### src/rtl/data_mem_arbiter_if.sv
// ---------------------------------------------------------------------------
// data_mem_arbiter_if
// Bundles the three buses around the data-memory arbiter:
//   Core_*  : CPU MEM-stage request, stall and load-return channel
//   Ld_*    : external key/ciphertext loader request, grant and read return
//   Mem_*   : single-port synchronous RAM (read data one cycle after Mem_En)
// Modports:
//   slave  - the arbiter itself (takes requests, drives grants and the RAM)
//   master - the environment (core, loader and RAM model)
// ---------------------------------------------------------------------------
interface data_mem_arbiter_if #(
   parameter int ADDR_W = 10,
   parameter int DATA_W = 32
);
   logic              Core_Req;
   logic              Core_WE;
   logic [ADDR_W-1:0] Core_Addr;
   logic [DATA_W-1:0] Core_WData;
   logic              Core_Stall;
   logic [DATA_W-1:0] Core_RData;
   logic              Core_RValid;

   logic              Ld_Req;
   logic              Ld_WE;
   logic              Ld_Lock;
   logic [ADDR_W-1:0] Ld_Addr;
   logic [DATA_W-1:0] Ld_WData;
   logic              Ld_Gnt;
   logic [DATA_W-1:0] Ld_RData;
   logic              Ld_RValid;

   logic              Mem_En;
   logic              Mem_WE;
   logic [ADDR_W-1:0] Mem_Addr;
   logic [DATA_W-1:0] Mem_WData;
   logic [DATA_W-1:0] Mem_RData;

   modport slave (
      input  Core_Req, Core_WE, Core_Addr, Core_WData,
      input  Ld_Req, Ld_WE, Ld_Lock, Ld_Addr, Ld_WData,
      input  Mem_RData,
      output Core_Stall, Core_RData, Core_RValid,
      output Ld_Gnt, Ld_RData, Ld_RValid,
      output Mem_En, Mem_WE, Mem_Addr, Mem_WData
   );

   modport master (
      output Core_Req, Core_WE, Core_Addr, Core_WData,
      output Ld_Req, Ld_WE, Ld_Lock, Ld_Addr, Ld_WData,
      output Mem_RData,
      input  Core_Stall, Core_RData, Core_RValid,
      input  Ld_Gnt, Ld_RData, Ld_RValid,
      input  Mem_En, Mem_WE, Mem_Addr, Mem_WData
   );
endinterface

### src/rtl/data_mem_arbiter.sv
// ---------------------------------------------------------------------------
// data_mem_arbiter
// Shares one synchronous data RAM between the CPU MEM stage and an external
// loader. One access per cycle; ties go to whoever was not granted last.
// A loader holding Ld_Lock keeps the RAM for up to BURST_MAX consecutive
// grants, after which the core is guaranteed one slot.
// Ports:
//   clk  - clock, all state on rising edge
//   rst  - asynchronous active-high reset
//   bus  - data_mem_arbiter_if.slave (core, loader and RAM signals)
// ---------------------------------------------------------------------------
module data_mem_arbiter #(
   parameter int ADDR_W    = 10,
   parameter int DATA_W    = 32,
   parameter int BURST_MAX = 8
) (
   input  logic                clk,
   input  logic                rst,
   data_mem_arbiter_if.slave   bus
);
   localparam int CNT_W = $clog2(BURST_MAX + 1);
   localparam logic [CNT_W-1:0] CNT_MAX = CNT_W'(BURST_MAX);
   localparam logic [CNT_W-1:0] CNT_ONE = CNT_W'(1);

   localparam logic [1:0] ST_ARB       = 2'd0;
   localparam logic [1:0] ST_LD_BURST  = 2'd1;
   localparam logic [1:0] ST_CORE_SLOT = 2'd2;

   logic [1:0]       state_q, state_d;
   logic [CNT_W-1:0] cnt_q, cnt_d;
   logic             last_gnt_q;   // 0 = core, 1 = loader
   logic             rd_valid_q;   // a granted read returns this cycle
   logic             owner_q;      // 0 = core, 1 = loader

   logic arb_core, arb_ld;
   logic core_win, ld_win;

   // Plain round-robin between the two requesters.
   assign arb_core = bus.Core_Req & (~bus.Ld_Req | last_gnt_q);
   assign arb_ld   = bus.Ld_Req & (~bus.Core_Req | ~last_gnt_q);

   always_comb begin
      core_win = 1'b0;
      ld_win   = 1'b0;
      state_d  = state_q;
      cnt_d    = cnt_q;
      case (state_q)
         ST_LD_BURST: begin
            if (bus.Ld_Req && bus.Ld_Lock) begin
               ld_win = 1'b1;
               cnt_d  = cnt_q + CNT_ONE;
               if (cnt_q + CNT_ONE == CNT_MAX) state_d = ST_CORE_SLOT;
            end else begin
               // Burst ends; this very cycle is arbitrated normally.
               core_win = arb_core;
               ld_win   = arb_ld;
               state_d  = ST_ARB;
               cnt_d    = '0;
            end
         end
         ST_CORE_SLOT: begin
            core_win = bus.Core_Req;
            ld_win   = ~bus.Core_Req & bus.Ld_Req;
            state_d  = ST_ARB;
            cnt_d    = '0;
         end
         default: begin
            core_win = arb_core;
            ld_win   = arb_ld;
            if (arb_ld && bus.Ld_Lock) begin
               cnt_d   = CNT_ONE;
               state_d = (CNT_ONE == CNT_MAX) ? ST_CORE_SLOT : ST_LD_BURST;
            end
         end
      endcase
      // Grants are combinational, so they must be suppressed while reset
      // is held rather than relying on the registered state alone.
      if (rst) begin
         core_win = 1'b0;
         ld_win   = 1'b0;
      end
   end

   assign bus.Ld_Gnt     = ld_win;
   assign bus.Core_Stall = bus.Core_Req & ~core_win;
   assign bus.Mem_En     = core_win | ld_win;
   assign bus.Mem_WE     = core_win ? bus.Core_WE    : (ld_win ? bus.Ld_WE    : 1'b0);
   assign bus.Mem_Addr   = core_win ? bus.Core_Addr  : (ld_win ? bus.Ld_Addr  : '0);
   assign bus.Mem_WData  = core_win ? bus.Core_WData : (ld_win ? bus.Ld_WData : '0);

   always_ff @(posedge clk or posedge rst) begin
      if (rst) begin
         state_q    <= ST_ARB;
         cnt_q      <= '0;
         last_gnt_q <= 1'b1;
         rd_valid_q <= 1'b0;
         owner_q    <= 1'b0;
      end else begin
         state_q <= state_d;
         cnt_q   <= cnt_d;
         if (core_win || ld_win) last_gnt_q <= ld_win;
         rd_valid_q <= (core_win & ~bus.Core_WE) | (ld_win & ~bus.Ld_WE);
         if ((core_win & ~bus.Core_WE) | (ld_win & ~bus.Ld_WE)) owner_q <= ld_win;
      end
   end

   // RAM data is routed only to the port whose read is returning.
   assign bus.Core_RValid = rd_valid_q & ~owner_q;
   assign bus.Ld_RValid   = rd_valid_q & owner_q;
   assign bus.Core_RData  = (rd_valid_q & ~owner_q) ? bus.Mem_RData : '0;
   assign bus.Ld_RData    = (rd_valid_q & owner_q)  ? bus.Mem_RData : '0;
endmodule

### src/flat_wrapper.sv
// flat-port wrapper written by rule: the top's interface ports become plain ports
module data_mem_arbiter_flat 
#(
   parameter int ADDR_W    = 10,
   parameter int DATA_W    = 32,
   parameter int BURST_MAX = 8
)
  (clk, rst, bus_Core_Req, bus_Core_WE, bus_Core_Addr, bus_Core_WData, bus_Ld_Req, bus_Ld_WE, bus_Ld_Lock, bus_Ld_Addr, bus_Ld_WData, bus_Mem_RData, bus_Core_Stall, bus_Core_RData, bus_Core_RValid, bus_Ld_Gnt, bus_Ld_RData, bus_Ld_RValid, bus_Mem_En, bus_Mem_WE, bus_Mem_Addr, bus_Mem_WData);
  data_mem_arbiter_if #(.ADDR_W(ADDR_W), .DATA_W(DATA_W)) bus_i ();
  input  logic clk;
  input  logic rst;
  input wire logic [$bits(bus_i.Core_Req)-1:0] bus_Core_Req;
  input wire logic [$bits(bus_i.Core_WE)-1:0] bus_Core_WE;
  input wire logic [$bits(bus_i.Core_Addr)-1:0] bus_Core_Addr;
  input wire logic [$bits(bus_i.Core_WData)-1:0] bus_Core_WData;
  input wire logic [$bits(bus_i.Ld_Req)-1:0] bus_Ld_Req;
  input wire logic [$bits(bus_i.Ld_WE)-1:0] bus_Ld_WE;
  input wire logic [$bits(bus_i.Ld_Lock)-1:0] bus_Ld_Lock;
  input wire logic [$bits(bus_i.Ld_Addr)-1:0] bus_Ld_Addr;
  input wire logic [$bits(bus_i.Ld_WData)-1:0] bus_Ld_WData;
  input wire logic [$bits(bus_i.Mem_RData)-1:0] bus_Mem_RData;
  output wire logic [$bits(bus_i.Core_Stall)-1:0] bus_Core_Stall;
  output wire logic [$bits(bus_i.Core_RData)-1:0] bus_Core_RData;
  output wire logic [$bits(bus_i.Core_RValid)-1:0] bus_Core_RValid;
  output wire logic [$bits(bus_i.Ld_Gnt)-1:0] bus_Ld_Gnt;
  output wire logic [$bits(bus_i.Ld_RData)-1:0] bus_Ld_RData;
  output wire logic [$bits(bus_i.Ld_RValid)-1:0] bus_Ld_RValid;
  output wire logic [$bits(bus_i.Mem_En)-1:0] bus_Mem_En;
  output wire logic [$bits(bus_i.Mem_WE)-1:0] bus_Mem_WE;
  output wire logic [$bits(bus_i.Mem_Addr)-1:0] bus_Mem_Addr;
  output wire logic [$bits(bus_i.Mem_WData)-1:0] bus_Mem_WData;
  assign bus_i.Core_Req = bus_Core_Req;
  assign bus_i.Core_WE = bus_Core_WE;
  assign bus_i.Core_Addr = bus_Core_Addr;
  assign bus_i.Core_WData = bus_Core_WData;
  assign bus_i.Ld_Req = bus_Ld_Req;
  assign bus_i.Ld_WE = bus_Ld_WE;
  assign bus_i.Ld_Lock = bus_Ld_Lock;
  assign bus_i.Ld_Addr = bus_Ld_Addr;
  assign bus_i.Ld_WData = bus_Ld_WData;
  assign bus_i.Mem_RData = bus_Mem_RData;
  assign bus_Core_Stall = bus_i.Core_Stall;
  assign bus_Core_RData = bus_i.Core_RData;
  assign bus_Core_RValid = bus_i.Core_RValid;
  assign bus_Ld_Gnt = bus_i.Ld_Gnt;
  assign bus_Ld_RData = bus_i.Ld_RData;
  assign bus_Ld_RValid = bus_i.Ld_RValid;
  assign bus_Mem_En = bus_i.Mem_En;
  assign bus_Mem_WE = bus_i.Mem_WE;
  assign bus_Mem_Addr = bus_i.Mem_Addr;
  assign bus_Mem_WData = bus_i.Mem_WData;
  data_mem_arbiter #(.ADDR_W(ADDR_W), .DATA_W(DATA_W), .BURST_MAX(BURST_MAX)) u_core (.clk(clk), .rst(rst), .bus(bus_i));
endmodule
### config.mk
export PLATFORM = asap7
export DESIGN_NAME = data_mem_arbiter_flat
export DESIGN_NICKNAME = d
export VERILOG_FILES = /design/src/rtl/data_mem_arbiter_if.sv /design/src/rtl/data_mem_arbiter.sv /design/src/flat_wrapper.sv
export SDC_FILE = /design/constraint.sdc
export NUM_CORES = 1
export LEC_CHECK = 0
export BUFFER_PORTS_ARGS = -buffer_cell BUFx2_ASAP7_75t_R
export CAP_MARGIN = 5
export CORE_UTILIZATION = 34
export CORNER = TC
export DETAILED_ROUTE_END_ITERATION = 10
export PLACE_DENSITY = 0.89
export SLEW_MARGIN = 20
export SYNTH_ARGS = -nofsm -noshare
export SYNTH_HDL_FRONTEND = slang
export SYNTH_SLANG_ARGS = --single-unit
### constraint.sdc
# times in ps, capacitances in fF
create_clock -name clk -period 260 [get_ports clk]
set_input_delay 0 -clock clk [delete_from_list [all_inputs] [get_ports clk]]
set_output_delay 0 -clock clk [all_outputs]
set_load 3 [all_outputs]
==> out/qor.yml, run 1 <==
cells_and_area:
  fillers: 315
  num_antenna_cells: 0
  finalNetCount: 554
  area_growth_syn_to_layout_pct: 100
  drive_gt1_share_pct: 79.3
  final_core_util_pct: 70.2
sta:
  maxSlewViolCount: 0
  timing.final.crit_share_pct: 109
  finalCriticalPeriod_ps: 282
  fin_ws_ps: -22.3
  setup_tns_ps: -808
  skew_ps: 3.52
  rsz0062_at_grt: "true"
  hold_viol: 0
  setup_viol: 45
  slew_headroom_pct: 74.5
  fmax_mhz: 3540
  hold_slack_ps: 5.06
  worst_pin_slew_ps: 81.6
cts:
  cts.clk_slew.worst_paths_ps: 20
  clock-sinks: 9
  cts.htree.levels: 1
  cts_root_buf: "BUFx2"
  cts_buffer_depth: 2
  clk_latency_ps: 40
  numCtsBuffers: 3
  cts_tree: "done"
power:
  ir_drop_mv: 2.19
  leakage_uw: 0.0474
  powerDensity_mw_per_mm2: 7460
  finalPower_uw: 325
floorplanning:
  ios: 235
  die_w_um: 10.0
  start_util_pct: 35.0
  fp.coreArea_um2: 62.2
  die_y_um: 10.0
  rows: 29
  die-area_um2: 100
place:
  post-place-ws_ps: 18.3
  dp_hpwl_um: 832
  port_buffers: 234
  gp_congestion: 0.598
grt:
  grt_overflow_total: 0
  grt_pass1_vias: 2879
  grt_usage_pct: 11.7
  grt_pass1_wl_mm: 1.50
  grt_max_degree: 46
setup_path:
  crit_type: "register to output port"
  cp-start-kind: "register"
  cpMaxStageDelayCell: "DFFASRHQNx1"
  worstPathMaxFanout: 37
  r2r_cells: 5
  max_stage_delay_ps: 66
  cp_cell_sequence: "INVx2, AND4x2, OA31x2, BUFx12f, AO22x2, BUFx6f"
  worst_setup_path_end_kind: "output port"
  critPathRequiredTime_ps: 260
  arrival_ps: 282
synthesis:
  synth_cell_types: 25
  synth_comb_area_leader: "compound AO/OA/AOI/OAI gates"
  synthSimpleGateAreaFrac_pct: 34.2
  syn_avg_cell_area_um2: 0.115
  synth_compound_area_share_pct: 38.7
  syn-instance-count: 189
  synthAdderAreaFrac_pct: 0
  yosysSeqAreaShare_pct: 15.7
  synth_seq_cells: 9
  yosys.area_share.xor_xnor_pct: 0.737
  syn_area_um2: 21.8
  yosysWarnings: 1
detailed_routing:
  m3_wirelength_um: 435
  firstDrtPassIters: 3
  wl_per_cell_um: 2.14
  wl_m4_um: 177
  drt-m2-wl_um: 311
  routed_via_density: 6.28
  drt-initial-drc-count: 99
  wl_mm: 1.04
  postRouteAntennaNets: 0
  vias: 3063
  drc: 0
status:
  violations: "setup timing"
  status: "finished with violations"
hold_path:
  holdPathStages: 4
  hold_class: "input port to register"
run:
  maxCapViolCount: 0
-- cells in the final DEF (no fill, tap or decap), types with 2 or more instances in the layout --
cell type,n
AND2x2,36
AND3x1,34
AO21x1,7
AO22x1,5
AO22x2,41
BUFx10,2
BUFx2,203
BUFx3,12
BUFx6f,33
DFFASRHQNx1,9
INVx1,12
NAND2x1,3
NOR2x1,4
OA21x2,3
OA31x2,2
OR3x1,4
TIEHIx1,9
-- repair_timing --
action / in CTS / in global routing
setup buffers: 1 / 0
gates resized for setup: 69 / 8
hold endpoints to repair: 5 / 0
gates cloned: 0 / 1
hold buffers: 3 / 0
pin swaps: 0 / 4
setup endpoints to repair: 46 / 46
-- kinds of logic after synthesis --
logic type	after synthesis
buffers and inverters	32
other	1
XOR/XNOR	1
AO/OA/AOI/OAI	62
AND/OR/NAND/NOR	84
flip-flops	9
-- per-stage QoR --
step	instances	cell area, um2
finish	488	43.6
global placement	479	40.1
CTS	487	43.3
floorplan	197	22.1
detailed placement	479	40.1
global route	488	43.6
-- registers in the layout, summed over array words and instances, names as in the netlist --
name / count
u_core.cnt_q: 4
u_core.state_q: 2
u_core.last_gnt_q: 1
u_core.owner_q: 1
u_core.rd_valid_q: 1
-- final timing paths --
path	start	to	slack, ps
worst min-delay path	bus_Core_WE	u_core.rd_valid_q	5
worst max register to register	u_core.state_q[0]	u_core.owner_q	32
max in group asynchronous	rst	u_core.last_gnt_q	223
worst min register to register	u_core.cnt_q[3]	u_core.cnt_q[3]	72
worst max-delay path	u_core.state_q[0]	bus_Mem_WData[12]	-22
min in group asynchronous	rst	u_core.state_q[0]	7
-- metal layers --
layer	up-vias	track usage (%)	share of wire, %
M7	-	0	0
M3	318	21.9	42
M2	1456	21.6	30
M5	0	6.90	11
M1	1159	-	-
M4	130	7.40	17
M6	0	0	0
-- cell usage after synthesis, drive strengths merged --
master      n  area [um2]
NOR2        4       0.350
BUF        19        1.69
AO21        8       0.714
OAI21       1       0.117
AND4        1       0.117
DFFASRHQN   9        3.41
OR3         4       0.350
AND3       34        2.97
NAND2       3       0.262
OA21        3       0.306
NOR3        1       0.160
AND2       36        3.15
OA31        2       0.437
AO22       46        6.59
TIEHI       1      0.0437
OA22        1       0.146
OR2         1      0.0875
OA211       1       0.117
XNOR2       1       0.160
INV        13       0.583
-- final cells by class --
class | count | area, um2 | area share [%]
clock buffer | 4 | 0.423 | 0.970
inverter | 13 | 0.583 | 1.34
multi-input combinational | 147 | 16.1 | 36.9
sequential | 9 | 3.41 | 7.82
tap | 58 | 1.69 | 3.88
tie | 9 | 0.394 | 0.903
timing repair buffer | 248 | 21.0 | 48.2
-- report_power, final --
| part | leakage (uW) | internal [uW] | switching [uW] |
|---|---|---|---|
| Combinational | 0.0454 | 126 | 117 |
| Sequential | 0.00143 | 35.5 | 4.42 |
| Clock | 0.000512 | 27.8 | 15.0 |
| Total | 0.0474 | 189 | 136 |
-- critical path, delay by kind of cell (launching register included) --
family | cells | cell delay, ps
AOI/OAI and AO/OA | 2 | 68
buffers and inverters | 3 | 58
and+or+nand+nor | 1 | 42
DFF | 1 | 66
No activity file was read; power rests on OpenSTA's default activity.
==> run 2: changes to the inputs <==
Settings changed: BUFFER_PORTS_ARGS -buffer_cell BUFx2_ASAP7_75t_R to -buffer_cell BUFx4_ASAP7_75t_R.
==> out/qor.yml, run 2 (synthesized netlist as in run 1, its figures left out) <==
cts:
  clk_latency_ps: 39
  clock-sinks: 9
  cts.htree.levels: 1
  numCtsBuffers: 3
  cts_buffer_depth: 2
  postCtsSetupBuffers: 0
  cts.clk_slew.worst_paths_ps: 18
  cts_tree: "done"
  cts_root_buf: "BUFx2"
power:
  power_switching_uw: 137
  powerDensity_mw_per_mm2: 7000
  internal_power_uw: 212
  combPwrFrac_pct: 80.1
  swShare_pct: 39.2
  seqPwrFrac_pct: 11.4
  power_frac_clock_pct: 8.4
  leakage_uw: 0.0611
  ir_drop_mv: 2.13
place:
  dp_hpwl_um: 901
  post-place-ws_ps: 12.4
  port_buffers: 234
  gp_congestion: 0.576
  dpl_cell_area_um2: 47.0
cells_and_area:
  fillers: 298
  final_cell_mix: "BUFx4 (195), BUFx6f (42), AO22x2 (40)"
  reg.largest.list: "u_core.cnt_q (4), u_core.state_q (2)"
  fin_area_um2: 49.8
  num_antenna_cells: 0
  layout_commonest_cell: "BUFx4"
  largest_reg_flops: 4
  area_growth_syn_to_layout_pct: 129
  finalNetCount: 555
  largest_register: "u_core.cnt_q"
  drive_gt1_share_pct: 79.1
floorplanning:
  ios: 235
  fp.coreArea_um2: 62.2
  die-area_um2: 100
  rows: 29
  die_y_um: 10.0
  die_w_um: 10.0
  start_util_pct: 35.0
detailed_routing:
  wl_m4_um: 186
  vias: 3087
  drt-m2-wl_um: 330
  m3_wirelength_um: 486
  wl_mm: 1.11
  firstDrtPassIters: 3
  drt-initial-drc-count: 73
  routed_via_density: 6.31
  wl_per_cell_um: 2.27
  drc: 0
  postRouteAntennaNets: 0
sta:
  rsz0062_at_grt: "true"
  setup_viol: 46
  maxSlewViolCount: 0
  finalCriticalPeriod_ps: 289
  slew_headroom_pct: 75.1
  fmax_mhz: 3470
  fin_ws_ps: -28.5
  hold_viol: 0
  worst_pin_slew_ps: 79.8
  timing.final.crit_share_pct: 111
  setup_tns_ps: -1000
  skew_ps: 2.72
grt:
  grt_usage_pct: 12.3
  grt_pass1_wl_mm: 1.54
  grt_pass1_vias: 2856
  grt_overflow_total: 0
  grt_max_degree: 46
setup_path:
  worstPathMaxFanout: 13
  crit_type: "register to output port"
  critPathRequiredTime_ps: 260
  cp-start-kind: "register"
  worst_setup_path_end_kind: "output port"
  arrival_ps: 289
status:
  status: "finished with violations"
  violations: "setup timing"
hold_path:
  hold_class: "input port to asynchronous set/reset pin"
run:
  maxCapViolCount: 0
[run 2: cell count changes in the layout (fill, tap and decap cells not counted), sizes merged]
cell | previous run | this run
BUF | 252 | 253
[run 2: final timing paths]
kind | startpoint | endpoint | slack [ps] | depth (start not counted)
worst min-delay path | rst | u_core.state_q[0] | 9 | 4
worst min register to register | u_core.cnt_q[3] | u_core.cnt_q[3] | 72 | 2
worst max register to register | u_core.state_q[0] | u_core.last_gnt_q | 28 | 5
max in group asynchronous | rst | u_core.last_gnt_q | 184 | 5
min in group clk | bus_Core_WE | u_core.rd_valid_q | 11 | 4
worst max-delay path | u_core.state_q[0] | bus_Mem_WE | -29 | 6
[run 2: power groups by stage]
| stage | sequential (uW) | clock [uW] | combinational (uW) |
|---|---|---|---|
| after floorplan | 39.9 | 0 | 135 |
| after global placement | 40.5 | 0 | 253 |
| after detailed placement | 40.7 | 0 | 255 |
| after CTS | 39.9 | 29.4 | 271 |
| after global routing | 40.1 | 31.3 | 288 |
| final | 39.8 | 29.4 | 279 |
[run 2: per-stage QoR]
stage / std cells / util, % / hold WS (ps) / total power (uW)
after global placement: 480 / 75.6 / 20.7 / 294
after CTS: 487 / 78.8 / 9.35 / 340
after detailed placement: 480 / 75.6 / 21.0 / 296
after floorplan: 197 / - / 1.74 / 174
final: 489 / 80.1 / 9.27 / 348
after global routing: 489 / 80.1 / 9.09 / 360
[run 2: final cells by class]
class / instances / area (um2) / share of cell area, %
Inverter: 13 / 0.583 / 1.17
Clock buffer: 4 / 0.292 / 0.586
Multi-Input combinational cell: 147 / 16.1 / 32.3
Tap cell: 58 / 1.69 / 3.40
Tie cell: 9 / 0.394 / 0.791
Timing Repair Buffer: 249 / 27.3 / 54.9
Sequential cell: 9 / 3.41 / 6.86
[run 2: routing by layer]
metal	up-vias	track usage, %	part of all wire, %
M6	0	0	0
M1	1161	-	-
M7	-	0	0
M2	1484	22.6	30
M5	0	6.21	9.6
M3	316	23.4	44
M4	126	8.30	17
[run 2: worst max-delay path: stages (launching register included)]
cell and delay (ps):
DFFASRHQNx1 66, INVx2 15, AND4x2 43, OA31x2 44, BUFx6f 26, AO22x1 26, BUFx4 27
[run 2: what timing repair did]
item,4_1_cts,5_1_grt
hold endpoints to repair,5,0
endpoints found under the setup margin,46,46
pin swaps,1,2
hold buffers,3,0
gates cloned,0,2
gates resized for setup,61,28
==> run 3: changes to the inputs <==
Settings changed: CELL_PAD_IN_SITES_DETAIL_PLACEMENT set to 1, CELL_PAD_IN_SITES_GLOBAL_PLACEMENT set to 2, CORE_UTILIZATION 34 to 15, PLACE_DENSITY 0.89 to 0.86, SKIP_LAST_GASP set to 1.
==> out/qor.yml, run 3 (synthesized netlist as in run 1, its figures left out) <==
setup_path:
  r2r_cells: 6
  cp-start-kind: "register"
  cp_cell_sequence: "INVx2, AND4x2, OA31x2, BUFx12f, AO22x2, BUFx4"
  critPathRequiredTime_ps: 260
  worst-path-buf-inv: 3
  cp_top_family: "compound AO/OA/AOI/OAI gates"
  cpMaxStageDelayCell: "DFFASRHQNx1"
  worstPathMaxFanout: 25
  arrival_ps: 297
  worst-path-stages: 6
  worst_setup_path_end_kind: "output port"
  max_stage_delay_ps: 64
  crit_type: "register to output port"
cts:
  cts.clk_slew.worst_paths_ps: 14
  cts_root_buf: "BUFx4"
  clk_latency_ps: 47
  cts_buffer_depth: 2
  numCtsBuffers: 3
  clock-sinks: 9
  cts_tree: "done"
  cts.htree.levels: 1
power:
  powerDensity_mw_per_mm2: 6950
  finalPower_uw: 344
  leakage_uw: 0.0575
  ir_drop_mv: 1.26
place:
  port_buffers: 234
  gp_congestion: 0.591
  post-place-ws_ps: 10.1
  dp_hpwl_mm: 1.00
status:
  status: "finished with violations"
  violations: "setup timing"
sta:
  worst_pin_slew_ps: 97.0
  skew_ps: 1.58
  setup_viol: 45
  finalCriticalPeriod_ps: 297
  fmax_mhz: 3360
  timing.final.crit_share_pct: 114
  hold_viol: 0
  setup_tns_ps: -1379
  fin_ws_ps: -37.3
  rsz0062_at_grt: "true"
  hold_slack_ps: 4.07
  maxSlewViolCount: 0
  slew_headroom_pct: 69.7
grt:
  grt_overflow_total: 0
  grt_usage_pct: 6.64
  grt_pass1_wl_mm: 1.68
  grt_pass1_vias: 3122
  grt_max_degree: 35
floorplanning:
  ios: 235
  fp.coreArea_um2: 142
  rows: 44
  die-area_um2: 197
  die_w_um: 14.0
  start_util_pct: 15.3
  die_y_um: 14.0
cells_and_area:
  reg.largest.list: "u_core.cnt_q (4), u_core.state_q (2)"
  layout_commonest_cell: "BUFx4"
  largest_register: "u_core.cnt_q"
  num_antenna_cells: 0
  final_core_util_pct: 34.7
  fillers: 907
  drive_gt1_share_pct: 78.9
  area_growth_syn_to_layout_pct: 127
  largest_reg_flops: 4
  finalNetCount: 560
  final_cell_mix: "BUFx4 (236), AO22x2 (38), AND2x2 (36)"
hold_path:
  hold_class: "input port to asynchronous set/reset pin"
detailed_routing:
  drt-m2-wl_um: 369
  routed_via_density: 5.85
  drt-initial-drc-count: 38
  vias: 3067
  drc: 0
  firstDrtPassIters: 3
  m3_wirelength_um: 483
  wl_per_cell_um: 2.19
  wl_m4_um: 136
  wl_mm: 1.15
  postRouteAntennaNets: 0
run:
  maxCapViolCount: 0
-- run 3: area by class of cell --
cell class	count	area, um2	area share, %
Multi-Input combinational cell	147	16.0	32.4
Sequential cell	9	3.41	6.89
Tie cell	9	0.394	0.796
Inverter	13	0.583	1.18
Tap cell	88	2.57	5.19
Clock buffer	4	0.379	0.766
Timing Repair Buffer	254	26.1	52.8
-- run 3: layer usage --
metal	up-vias	share of wire (%)	global-route usage, %
M1	1171	-	-
M7	-	0	0
M5	0	14	4.22
M2	1479	32	12.3
M3	270	42	12.9
M4	147	12	3.28
M6	0	0	0
-- run 3: report_power, final --
group | internal, uW | leakage [uW] | switching, uW
combinational | 150 | 0.0557 | 115
clock | 24.4 | 0.000426 | 14.1
sequential | 35.7 | 0.00143 | 4.37
-- run 3: worst paths after layout --
kind                              startpoint                 to  slack, ps
max reg2reg                u_core.state_q[0]  u_core.last_gnt_q         17
min                                      rst  u_core.state_q[0]          4
min in group clk                 bus_Core_WE  u_core.rd_valid_q          4
min reg2reg                  u_core.cnt_q[3]    u_core.cnt_q[3]         73
max                        u_core.state_q[0]    bus_Mem_Addr[2]        -37
max in group asynchronous                rst  u_core.last_gnt_q        225
-- run 3: tightest hold or removal path: stages --
cell   delay (ps)
BUFx2          15
BUFx4          25
INVx1          11
BUFx3          28
-- run 3: timing repair --
item,CTS,global route
endpoints found under the setup margin,46,46
cloned,1,0
setup buffers,4,4
hold buffers,2,0
resized for setup,5,2
hold endpoints to repair,11,0
pin swaps,3,3
-- run 3: through the flow --
| step | area, um2 | cells |
|---|---|---|
| global route | 49.5 | 524 |
| global placement | 48.0 | 510 |
| detailed placement | 48.0 | 510 |
| CTS | 49.2 | 521 |
| finish | 49.5 | 524 |
| floorplan | 22.1 | 197 |
